[src/rtl/ccff_loader_pkg.sv]
// Shared types and constants for the configuration-chain loader.
package ccff_loader_pkg;

  typedef enum logic [1:0] {
    StIdle  = 2'd0,
    StWait  = 2'd1,
    StShift = 2'd2,
    StDone  = 2'd3
  } state_e;

  localparam logic [15:0] CrcPoly = 16'h1021;
  localparam logic [15:0] CrcInit = 16'hFFFF;

  function automatic logic state_is_busy(input state_e st);
    return (st == StWait) || (st == StShift);
  endfunction

endpackage

[src/rtl/ccff_crc16_step.sv]
// One-bit combinational CRC-16-CCITT update, MSB-first.
module ccff_crc16_step
  import ccff_loader_pkg::*;
(
  input  logic [15:0] crc_i,
  input  logic        data_i,
  output logic [15:0] crc_o
);

  logic feedback;

  assign feedback = crc_i[15] ^ data_i;
  assign crc_o    = {crc_i[14:0], 1'b0} ^ (feedback ? CrcPoly : 16'h0000);

endmodule

[src/rtl/ccff_loader.sv]
// Streams bitstream words LSB-first into a configuration flip-flop chain.
// Optional running CRC over shifted bits is enabled by defining CCFF_LOADER_CRC_EN.
module ccff_loader
  import ccff_loader_pkg::*;
#(
  parameter int unsigned CHAIN_LEN = 128,
  parameter int unsigned WORD_W    = 32
) (
  input  logic              prog_clk,
  input  logic              pReset,
  input  logic              start,
  input  logic              abort,
  input  logic [WORD_W-1:0] cfg_data,
  input  logic              cfg_valid,
  output logic              cfg_ready,
  output logic              ccff_head,
  output logic              shift_en,
  output logic              busy,
  output logic              done,
  output logic [15:0]       crc
);

  localparam int unsigned    CntW     = $clog2(CHAIN_LEN + 1);
  localparam int unsigned    IdxW     = (WORD_W > 1) ? $clog2(WORD_W) : 1;
  localparam logic [CntW-1:0] ChainEnd = CntW'(CHAIN_LEN);
  localparam logic [IdxW-1:0] WordEnd  = IdxW'(WORD_W - 1);

  state_e            state_q, state_d;
  logic [WORD_W-1:0] word_q, word_d;
  logic [IdxW-1:0]   idx_q, idx_d;
  logic [CntW-1:0]   cnt_q, cnt_d;
  logic [CntW-1:0]   cnt_inc;
  logic              chain_end;
  logic              word_end;

  assign cnt_inc   = cnt_q + 1'b1;
  assign chain_end = (cnt_inc == ChainEnd);
  assign word_end  = (idx_q == WordEnd);

  always_comb begin
    state_d   = state_q;
    word_d    = word_q;
    idx_d     = idx_q;
    cnt_d     = cnt_q;
    cfg_ready = 1'b0;
    shift_en  = 1'b0;

    if (abort) begin
      // Abort overrides everything: no shift and no word accepted this cycle.
      state_d = StIdle;
      idx_d   = '0;
      cnt_d   = '0;
    end else begin
      unique case (state_q)
        StIdle, StDone: begin
          if (start) begin
            state_d = StWait;
            idx_d   = '0;
            cnt_d   = '0;
          end
        end
        StWait: begin
          cfg_ready = 1'b1;
          if (cfg_valid) begin
            word_d  = cfg_data;
            idx_d   = '0;
            state_d = StShift;
          end
        end
        StShift: begin
          shift_en = 1'b1;
          cnt_d    = cnt_inc;
          if (chain_end) begin
            // High bits of a partial final word are simply dropped.
            state_d = StDone;
          end else if (word_end) begin
            // Accept the next word on the last bit so shifting has no bubble.
            cfg_ready = 1'b1;
            idx_d     = '0;
            if (cfg_valid) begin
              word_d = cfg_data;
            end else begin
              state_d = StWait;
            end
          end else begin
            idx_d = idx_q + 1'b1;
          end
        end
        default: state_d = StIdle;
      endcase
    end
  end

  always_ff @(posedge prog_clk or posedge pReset) begin
    if (pReset) begin
      state_q <= StIdle;
      word_q  <= '0;
      idx_q   <= '0;
      cnt_q   <= '0;
    end else begin
      state_q <= state_d;
      word_q  <= word_d;
      idx_q   <= idx_d;
      cnt_q   <= cnt_d;
    end
  end

  assign ccff_head = shift_en & word_q[idx_q];
  assign busy      = state_is_busy(state_q);
  assign done      = (state_q == StDone);

`ifdef CCFF_LOADER_CRC_EN
  logic [15:0] crc_q, crc_d, crc_next;
  logic        crc_clr;

  assign crc_clr = start & ~abort & ((state_q == StIdle) | (state_q == StDone));

  ccff_crc16_step u_crc_step (
    .crc_i  (crc_q),
    .data_i (ccff_head),
    .crc_o  (crc_next)
  );

  always_comb begin
    crc_d = crc_q;
    if (crc_clr) begin
      crc_d = CrcInit;
    end else if (shift_en) begin
      crc_d = crc_next;
    end
  end

  always_ff @(posedge prog_clk or posedge pReset) begin
    if (pReset) begin
      crc_q <= CrcInit;
    end else begin
      crc_q <= crc_d;
    end
  end

  assign crc = crc_q;
`else
  assign crc = 16'h0000;
`endif

endmodule

[config.mk]
export PLATFORM = asap7
export DESIGN_NAME = ccff_loader
export DESIGN_NICKNAME = d
export VERILOG_FILES = /design/src/rtl/ccff_loader_pkg.sv /design/src/rtl/ccff_crc16_step.sv /design/src/rtl/ccff_loader.sv
export SDC_FILE = /design/constraint.sdc
export NUM_CORES = 1
export LEC_CHECK = 0
export ABC_AREA = 1
export BUFFER_PORTS_ARGS = -buffer_cell BUFx2_ASAP7_75t_R
export CAP_MARGIN = 0
export CORE_UTILIZATION = 58
export CORNER = TC
export CTS_CLUSTER_SIZE = 14
export DETAILED_ROUTE_END_ITERATION = 8
export GPL_TIMING_DRIVEN = 0
export PLACE_DENSITY = 0.79
export SLEW_MARGIN = 20
export SYNTH_ARGS = -nofsm -noshare
export SYNTH_HDL_FRONTEND = slang
export SYNTH_SLANG_ARGS = --single-unit
export TNS_END_PERCENT = 30
[constraint.sdc]
# times in ps, capacitances in fF
create_clock -name prog_clk -period 330 [get_ports prog_clk]
set_input_delay 33 -clock prog_clk [delete_from_list [all_inputs] [get_ports prog_clk]]
set_output_delay 33 -clock prog_clk [all_outputs]
set_load 1 [all_outputs]
# After elaboration in Yosys (flattened, before gate mapping)
# Cells that the tools add are included.
# word_totals
mem_bits_ro	0
register_bits	47
wordCells	58
ramBits	0
output_inout_bits	21
mem_count	0
latch_bits	0
# classes
reduce_logical	9
shifts	0
n_bitwise	2
n_lt_le_gt_ge	1
div_mod_pow	0
eq_ne	12
add_sub_neg	2
muxes	28
n_mul	0
# op_table
cell	n
32-bit two-way mux	3
32-bit one-hot mux with 2 select lines	1
5-bit two-way mux	5
8-bit two-way mux	2
8-bit one-hot mux with 2 select lines	1
5-bit one-hot mux with 3 select lines	1
2-bit two-way mux	6
3-bit != test (second input constant)	3
8-bit by 1-bit adder with 8-bit output (second input constant)	1
8-bit equality test (second input constant)	1
4-bit != test (second input constant)	2
4-bit AND reduction	2
5-bit by 6-bit less-than comparator with 1-bit output (second input constant)	1
1-bit two-way mux	6
2-bit one-hot mux with 3 select lines	1
5-bit by 1-bit adder with 5-bit output (second input constant)	1
1-bit binary-select mux with 5-bit select	1
5-bit equality test (second input constant)	1
2-bit equality test (second input constant)	2
2-bit != test (second input constant)	2
3-bit AND reduction	1
3-bit nonzero test	1
2-bit by 1-bit equality test with 1-bit output (second input constant)	1
2-bit zero test	1
7 further kinds	7

# Depth between registers and ports, before layout
# Gate-level depths: netlist of run 1.
# depth
ltp_word	5
depth_mapped	10

# Worst setup path after synthesis of run 1
# Ideal clock, no wire load.
# synth_timing
path_kind	flip-flop to flip-flop
from	reg state_q[1]
to	reg idx_q[1]
setup_time_ps	27.6
required_time_ps	302.4
setup_slack_ps	46.7
arrival_ps	255.7
path_stages_with_launch	9
path_cell_list	DFFASRHQNx1 > INVx2 > NAND2x1 > INVx3 > NOR2x1 > NAND2x1 > OAI21x1 > AO21x1 > OAI21x1
# synth_via
elab_chain_cells	4
# synth_rtl
element	line_no	rtl
from (decl)	ccff_loader.sv:28	state_e state_q, state_d;
from (signal assigned)	ccff_loader.sv:96	state_q <= StIdle;
from (signal assigned)	ccff_loader.sv:101	state_q <= state_d;
2-bit equality test / 2-bit zero test (equally long branches)	ccff_loader.sv:54	unique case (state_q)
2-bit OR reduction	ccff_loader.sv:54	
3-bit != test (no line) / 5-bit one-hot mux with 3 select lines (equally long branches)	n/a	
3-bit AND reduction (no line) / 5-bit two-way mux (equally long branches)	n/a	
to (signal assigned)	ccff_loader.sv:103	idx_q <= idx_d;
to (decl)	ccff_loader.sv:30	logic [IdxW-1:0] idx_q, idx_d;
# Parallel ways exist; a longest one is shown, timed or not.
# A chain may end at the register's enable or synchronous reset.

# Worst setup path after layout of run 1
# layout_timing
from	reg idx_q[0]
to	out ccff_head
# layout_via
elab_chain_cells	3
# layout_rtl
element	line_no	rtl
1-bit binary-select mux with 5-bit select	ccff_loader.sv:108	assign ccff_head = shift_en & word_q[idx_q];
1-bit two-way mux (implied by the code)	ccff_loader.sv:108	
1-bit AND	ccff_loader.sv:108	
to (decl)	ccff_loader.sv:16	output logic ccff_head,
# Every way passes these cells. The select of a mux whose other input is x is not followed.

==> results of run 1 <==
power by group through the flow:
stage	registers, mW	logic (mW)	clock network [mW]
2_1_floorplan	0.295	0.263	0
3_3_place_gp	0.304	0.296	0
3_5_place_dp	0.305	0.302	0
4_1_cts	0.297	0.326	0.0924
5_1_grt	0.302	0.344	0.0970
6_report	0.297	0.329	0.0916
cells in the mapped netlist (3+ instances only):
master       instances
OAI21x1             58
DFFASRHQNx1         47
NAND3x1             34
INVx1               27
NOR2x1              27
BUFx2               23
NAND2x1             22
AOI21x1             15
OR2x2                8
AO21x1               7
BUFx6f               5
OA21x2               5
OR3x1                5
AND2x2               4
XOR2x2               4
AO32x1               3
BUFx12f              3
NAND2x2              3
NOR2x2               3
stage by stage:
stage	TNS (ps)	setup WS, ps
floorplan	0	46.7
detailed placement	0	25.4
finish	-11.4	-9.33
global route	-32.6	-20.4
global placement	0	25.6
CTS	-8.74	-8.32
what timing repair did:
item                                    4_1_cts  5_1_grt
resized for setup                            10        1
setup buffers                                 6        1
endpoints found under the setup margin        2        2
hold buffers                                 33        0
cloned                                        1        0
hold endpoints to repair                     53        0
pin swaps                                     2        5
final cells by class:
type	instances	area, um^2
multi-input combinational	207	23.9
fill	417	18.5
sequential	47	17.8
timing repair buffer	83	6.52
buffer	32	3.37
tie	63	2.76
tap	64	1.87
inverter	31	1.50
clock buffer	7	0.714
clock inverter	1	0.0875
layer usage:
| layer | share of wire | vias up | GRT usage |
|---|---|---|---|
| M7 | 0 | - | 0 |
| M6 | 0 | 0 | 0 |
| M5 | 0.036 | 0 | 0.0280 |
| M4 | 0.080 | 34 | 0.0249 |
| M3 | 0.51 | 164 | 0.178 |
| M2 | 0.37 | 1782 | 0.207 |
| M1 | - | 1274 | - |
sequential cells by signal, summed over array words and instances, names as in the netlist:
name	cells
cnt_q	8
idx_q	5
state_q	2
word_q	32
critical path: stages (launching register included):
cell and delay (ps):
DFFASRHQNx1 74, BUFx3 30, INVx4 11, BUFx6f 20, NOR2x1 12, OAI21x1 16, NAND2x1 11, NOR2x1 12
AOI21x1 11, NAND2x1 16, AOI21x1 12, BUFx3 22
worst paths after layout:
path / endpoint
setup / recovery: ccff_head
hold / removal: word_q[27]
hold reg to reg: word_q[6]
min in group prog_clk: cnt_q[1]
setup reg to reg: word_q[14]
max in group asynchronous: word_q[20]
layout by cell type (no fill, tap or decap), drive strengths merged, types with 7 or more instances in the layout:
cell	synthesis	layout
AOI21	15	15
INV	31	32
BUF	32	122
NOR2	30	30
NAND3	34	34
NAND2	25	25
OAI21	58	58
DFFASRHQN	47	47
TIEHI	1	47
AO21	7	7
OR2	8	8
TIELO	1	16
cell families (layout without fill, tap and decap cells):
logic type,count (synthesis),in the layout
buffers and inverters,63,154
AO/OA/AOI/OAI,91,91
flip-flops,47,47
XOR/XNOR,6,6
other,2,63
AND/OR/NAND/NOR,110,110
==> reports/qor.yml, run 1 <==
outcome:
  status: "complete, but fails checks"
  violations: "negative setup slack"
placed_design:
  gp_routability_congestion: 0.554
  port_buffers: 41
  hpwl_um: 641
  dp.cells: 486
  placed_area_um2: 54.4
floorplanning:
  core-area_um2: 77.0
  dieArea_um2: 120
  start_util: 0.605
  fp.dieH_um: 11.0
  rows: 32
  io_pins: 58
  die_w_um: 11.0
power_and_ir_drop:
  power.internal_mw: 0.427
  total_power_mw: 0.717
  peakVddDrop_mv: 3.85
  power_switching_mw: 0.290
  p_comb_frac: 0.458
  clkPwrFrac: 0.128
  swShare: 0.404
  powerDensity_nw_per_um2: 12300
  sequentialPowerShare: 0.414
  p_leak_nw: 44.6
yosys:
  synth-xor-area-share: 0.0207
  synthArstFlopShare: 1.00
  yosys.area.top_type: "DFFASRHQNx1"
  seq_area_frac_synth: 0.383
  yosys_warnings: 1
  synthAdderAreaFrac: 0
  syn-instance-count: 319
  yosysTopAreaCellShare: 0.383
  synth_compound_area_frac: 0.223
  syn_area_per_cell_um2: 0.146
  synth_comb_area_leader: "simple AND/OR/NAND/NOR gates"
  syn_area_um2: 46.5
  synth_ff_type: "DFFASRHQNx1"
  synth-seq-cells: 47
  synth_simple_gate_area_share: 0.269
  synth_cell_type_count: 30
  synthTopCellsByArea: "DFFASRHQNx1 (38%), OAI21x1 (15%), NAND3x1 (12%), NOR2x1 (5.1%), NAND2x1 (4.1%)"
setup_path:
  cp-start-kind: "flip-flop"
  rrSetupSlack_ps: 14
  crit_start: "idx_q[0]"
  end_kind: "output pin"
  crit_arrival_ps: 306
  worstPathRequired_ps: 297
  worst_r2r_path_depth: 11
  rr_startpoint: "idx_q[0]"
  critPathMaxFanout: 5
  crit_type: "flip-flop to output pin"
drt:
  wl_per_cell_um: 1.60
  ant_nets: 0
  dr_total_vias: 3254
  drt_iter0_drc: 90
  drt-vias-per-instance: 6.08
  m3_length_um: 433
  m4_length_um: 68
  wl_um: 854
  first_pass_iters: 3
  wl_m2_um: 320
  drc: 0
layout:
  area_growth_pct: 25.8
  layout.nets: 507
  antenna_cells: 0
  stdcell_area_um2: 58.5
  layout-drive-gt1-share: 0.340
  final-instance-count-excl-fill: 535
  fin_util: 0.760
clocking:
  worst_skew_pair.late_latency_ps: 57
  cts.htree.levels: 2
  cts_sinks: 47
  cts_buffers: 5
  cts.clk_slew.worst_paths_ps: 43
  clockRootBuffer: "BUFx2"
  clockBufferDepth: 2
  tritoncts: "built"
sta:
  post-route-period-util: 1.03
  maxSlewViolCount: 0
  max_slew.worst_pin.slew_ps: 106
  post-route-min-period_ps: 339
  skew_ps: 5.75
  max_freq_mhz: 2950
  slew_headroom: 0.669
  hold_ws_ps: 3.95
  setup_ws_ps: -9.33
  rsz0062_at_grt: "yes"
  hold_violations: 0
  setup_viol: 2
grt:
  grt_pass1_wl_um: 1420
  grt_pass1_vias: 3082
  grt_max_degree: 27
  overflow: 0
  grt.total_usage: 0.0895
min_path:
  hold_class: "primary input to async pin"
job:
  maxCapViolCount: 0
Note: power is estimated with default switching activity, not from simulation.
==> inputs of run 2 (changes only) <==
--- a/config.mk
+++ b/config.mk
@@ -8,12 +8,12 @@
 export ABC_AREA = 1
 export BUFFER_PORTS_ARGS = -buffer_cell BUFx2_ASAP7_75t_R
 export CAP_MARGIN = 0
-export CORE_UTILIZATION = 58
+export CORE_UTILIZATION = 62
 export CORNER = TC
 export CTS_CLUSTER_SIZE = 14
 export DETAILED_ROUTE_END_ITERATION = 8
 export GPL_TIMING_DRIVEN = 0
-export PLACE_DENSITY = 0.79
+export PLACE_DENSITY = 0.83
 export SLEW_MARGIN = 20
 export SYNTH_ARGS = -nofsm -noshare
 export SYNTH_HDL_FRONTEND = slang
==> constraint.sdc (replaced) <==
# times in ps, capacitances in fF
create_clock -name prog_clk -period 410 [get_ports prog_clk]
set_input_delay 41 -clock prog_clk [delete_from_list [all_inputs] [get_ports prog_clk]]
set_output_delay 41 -clock prog_clk [all_outputs]
set_load 1 [all_outputs]
==> reports/qor.yml, run 2 (same netlist as run 1, synthesis figures left out) <==
sta:
  post-route-min-period_ps: 381
  hold_violations: 0
  rsz0062_at_grt: "no"
  max_freq_mhz: 2620
  max_slew.worst_pin.slew_ps: 101
  maxSlewViolCount: 0
  post-route-period-util: 0.930
  slew_headroom: 0.686
  setup_viol: 0
  tns_ps: 0
  skew_ps: 6.88
placed_design:
  gp_routability_congestion: 0.538
  hpwl_um: 627
  dp.cells: 485
  port_buffers: 41
setup_path:
  crit_type: "flip-flop to output pin"
  rrSetupSlack_ps: 101
  worst_r2r_path_depth: 9
  critPathMaxFanout: 10
  r2r-end: "word_q[30]"
  crit_arrival_ps: 340
  rr_startpoint: "idx_q[2]"
  end_kind: "output pin"
  cp-start-kind: "flip-flop"
  worstPathRequired_ps: 369
layout:
  final_cell_mix: "BUFx2 (75), OAI21x1 (58), DFFASRHQNx1 (47), TIEHIx1 (47), NAND3x1 (34)"
  largest_reg_flops: 32
  layout_commonest_cell: "BUFx2"
  antenna_cells: 0
  area_growth_pct: 19.5
  reg.largest.list: "word_q: 32 flops, cnt_q: 8 flops, idx_q: 5 flops"
  final-instance-count-excl-fill: 498
  fin_util: 0.774
  top_register: "word_q"
  layout-drive-gt1-share: 0.282
  layout.nets: 472
clocking:
  clockBufferDepth: 2
  cts.clk_slew.worst_paths_ps: 45
  clockRootBuffer: "BUFx2"
  cts_sinks: 47
  ctsHoldBuffers: 2
  cts_resized: 0
  tritoncts: "built"
  post-cts-setup-buffer-count: 0
  cts.htree.levels: 2
  cts_buffers: 5
  worst_skew_pair.late_latency_ps: 58
drt:
  first_pass_iters: 3
  drc: 0
  wl_per_cell_um: 1.58
  wl_um: 789
  dr_total_vias: 3067
  drt-vias-per-instance: 6.16
  drt_iter0_drc: 41
  ant_nets: 0
job:
  maxCapViolCount: 0
min_path:
  holdPathStages: 3
  min-delay-start: "cfg_data[1]"
  hold_path_end: "word_q[1]"
  hold_class: "primary input to flip-flop"
grt:
  grt_pass1_wl_um: 1350
  use_m2: 0.209
  grt_max_degree: 24
  use_m3: 0.179
  grt_pass1_vias: 2936
  grt.busiest_layer: "M2"
  grt.total_usage: 0.0907
  m4_usage: 0.0307
  overflow: 0
power_and_ir_drop:
  p_leak_nw: 41.1
  powerDensity_nw_per_um2: 9990
  total_power_mw: 0.556
  peakVddDrop_mv: 2.84
floorplanning:
  dieArea_um2: 114
  rows: 31
  start_util: 0.648
  die_w_um: 10.7
  io_pins: 58
  core-area_um2: 71.9
  fp.dieH_um: 10.7
outcome:
  status: "finished clean"
## run 2: changes by cell type in the layout (fill, tap and decap cells not counted), sizes merged
cell,before,now
BUF,122,87
## run 2: layout make-up
class,instances,area [um^2]
Fill cell,396,16.3
Timing Repair Buffer,48,3.85
Inverter,31,1.46
Clock buffer,7,0.642
Tap cell,62,1.81
Tie cell,63,2.76
Clock inverter,1,0.0875
Sequential cell,47,17.8
Multi-Input combinational cell,207,23.9
Buffer,32,3.30
## run 2: how the worst max path moves through the flow
| stage | end | cells after the start | startpoint | slack, ps |
|---|---|---|---|---|
| 2_1_floorplan | idx_q[1] | 8 | state_q[1] | 127 |
| 3_3_place_gp | ccff_head | 9 | idx_q[0] | 99 |
| 3_5_place_dp | ccff_head | 9 | idx_q[0] | 101 |
| 4_1_cts | ccff_head | 9 | idx_q[0] | 30 |
| 5_1_grt | ccff_head | 9 | idx_q[0] | 15 |
| 6_report | ccff_head | 9 | idx_q[0] | 29 |
## run 2: worst max-delay path: stages (launching register included)
cell,delay (ps)
DFFASRHQNx1,88
INVx3,26
BUFx2,44
OAI21x1,15
AO21x1,27
NAND2x1,16
NAND2x1,12
NAND2x1,15
AOI21x1,12
BUFx2,23
## run 2: routing by layer
metal  wire (um)  vias up
M3           390      161
M1             -     1204
M7             0        -
M4            77       28
M6             0        0
M2           295     1674
M5            26        0
## run 2: where the power goes
| part | switching (mW) | internal [mW] |
|---|---|---|
| logic | 0.135 | 0.110 |
| clock network | 0.0450 | 0.0263 |
| registers | 0.0493 | 0.191 |
| total | 0.229 | 0.327 |
## run 2: per-stage QoR
| step | setup WS, ps | hold WS, ps | area, um^2 |
|---|---|---|---|
| global placement | 98.7 | 56.8 | 54.0 |
| finish | 28.9 | 0.628 | 55.6 |
| global route | 15.1 | 0.186 | 55.6 |
| CTS | 29.6 | 0.552 | 55.4 |
| detailed placement | 101 | 49.4 | 54.5 |
| floorplan | 127 | 52.3 | 49.2 |
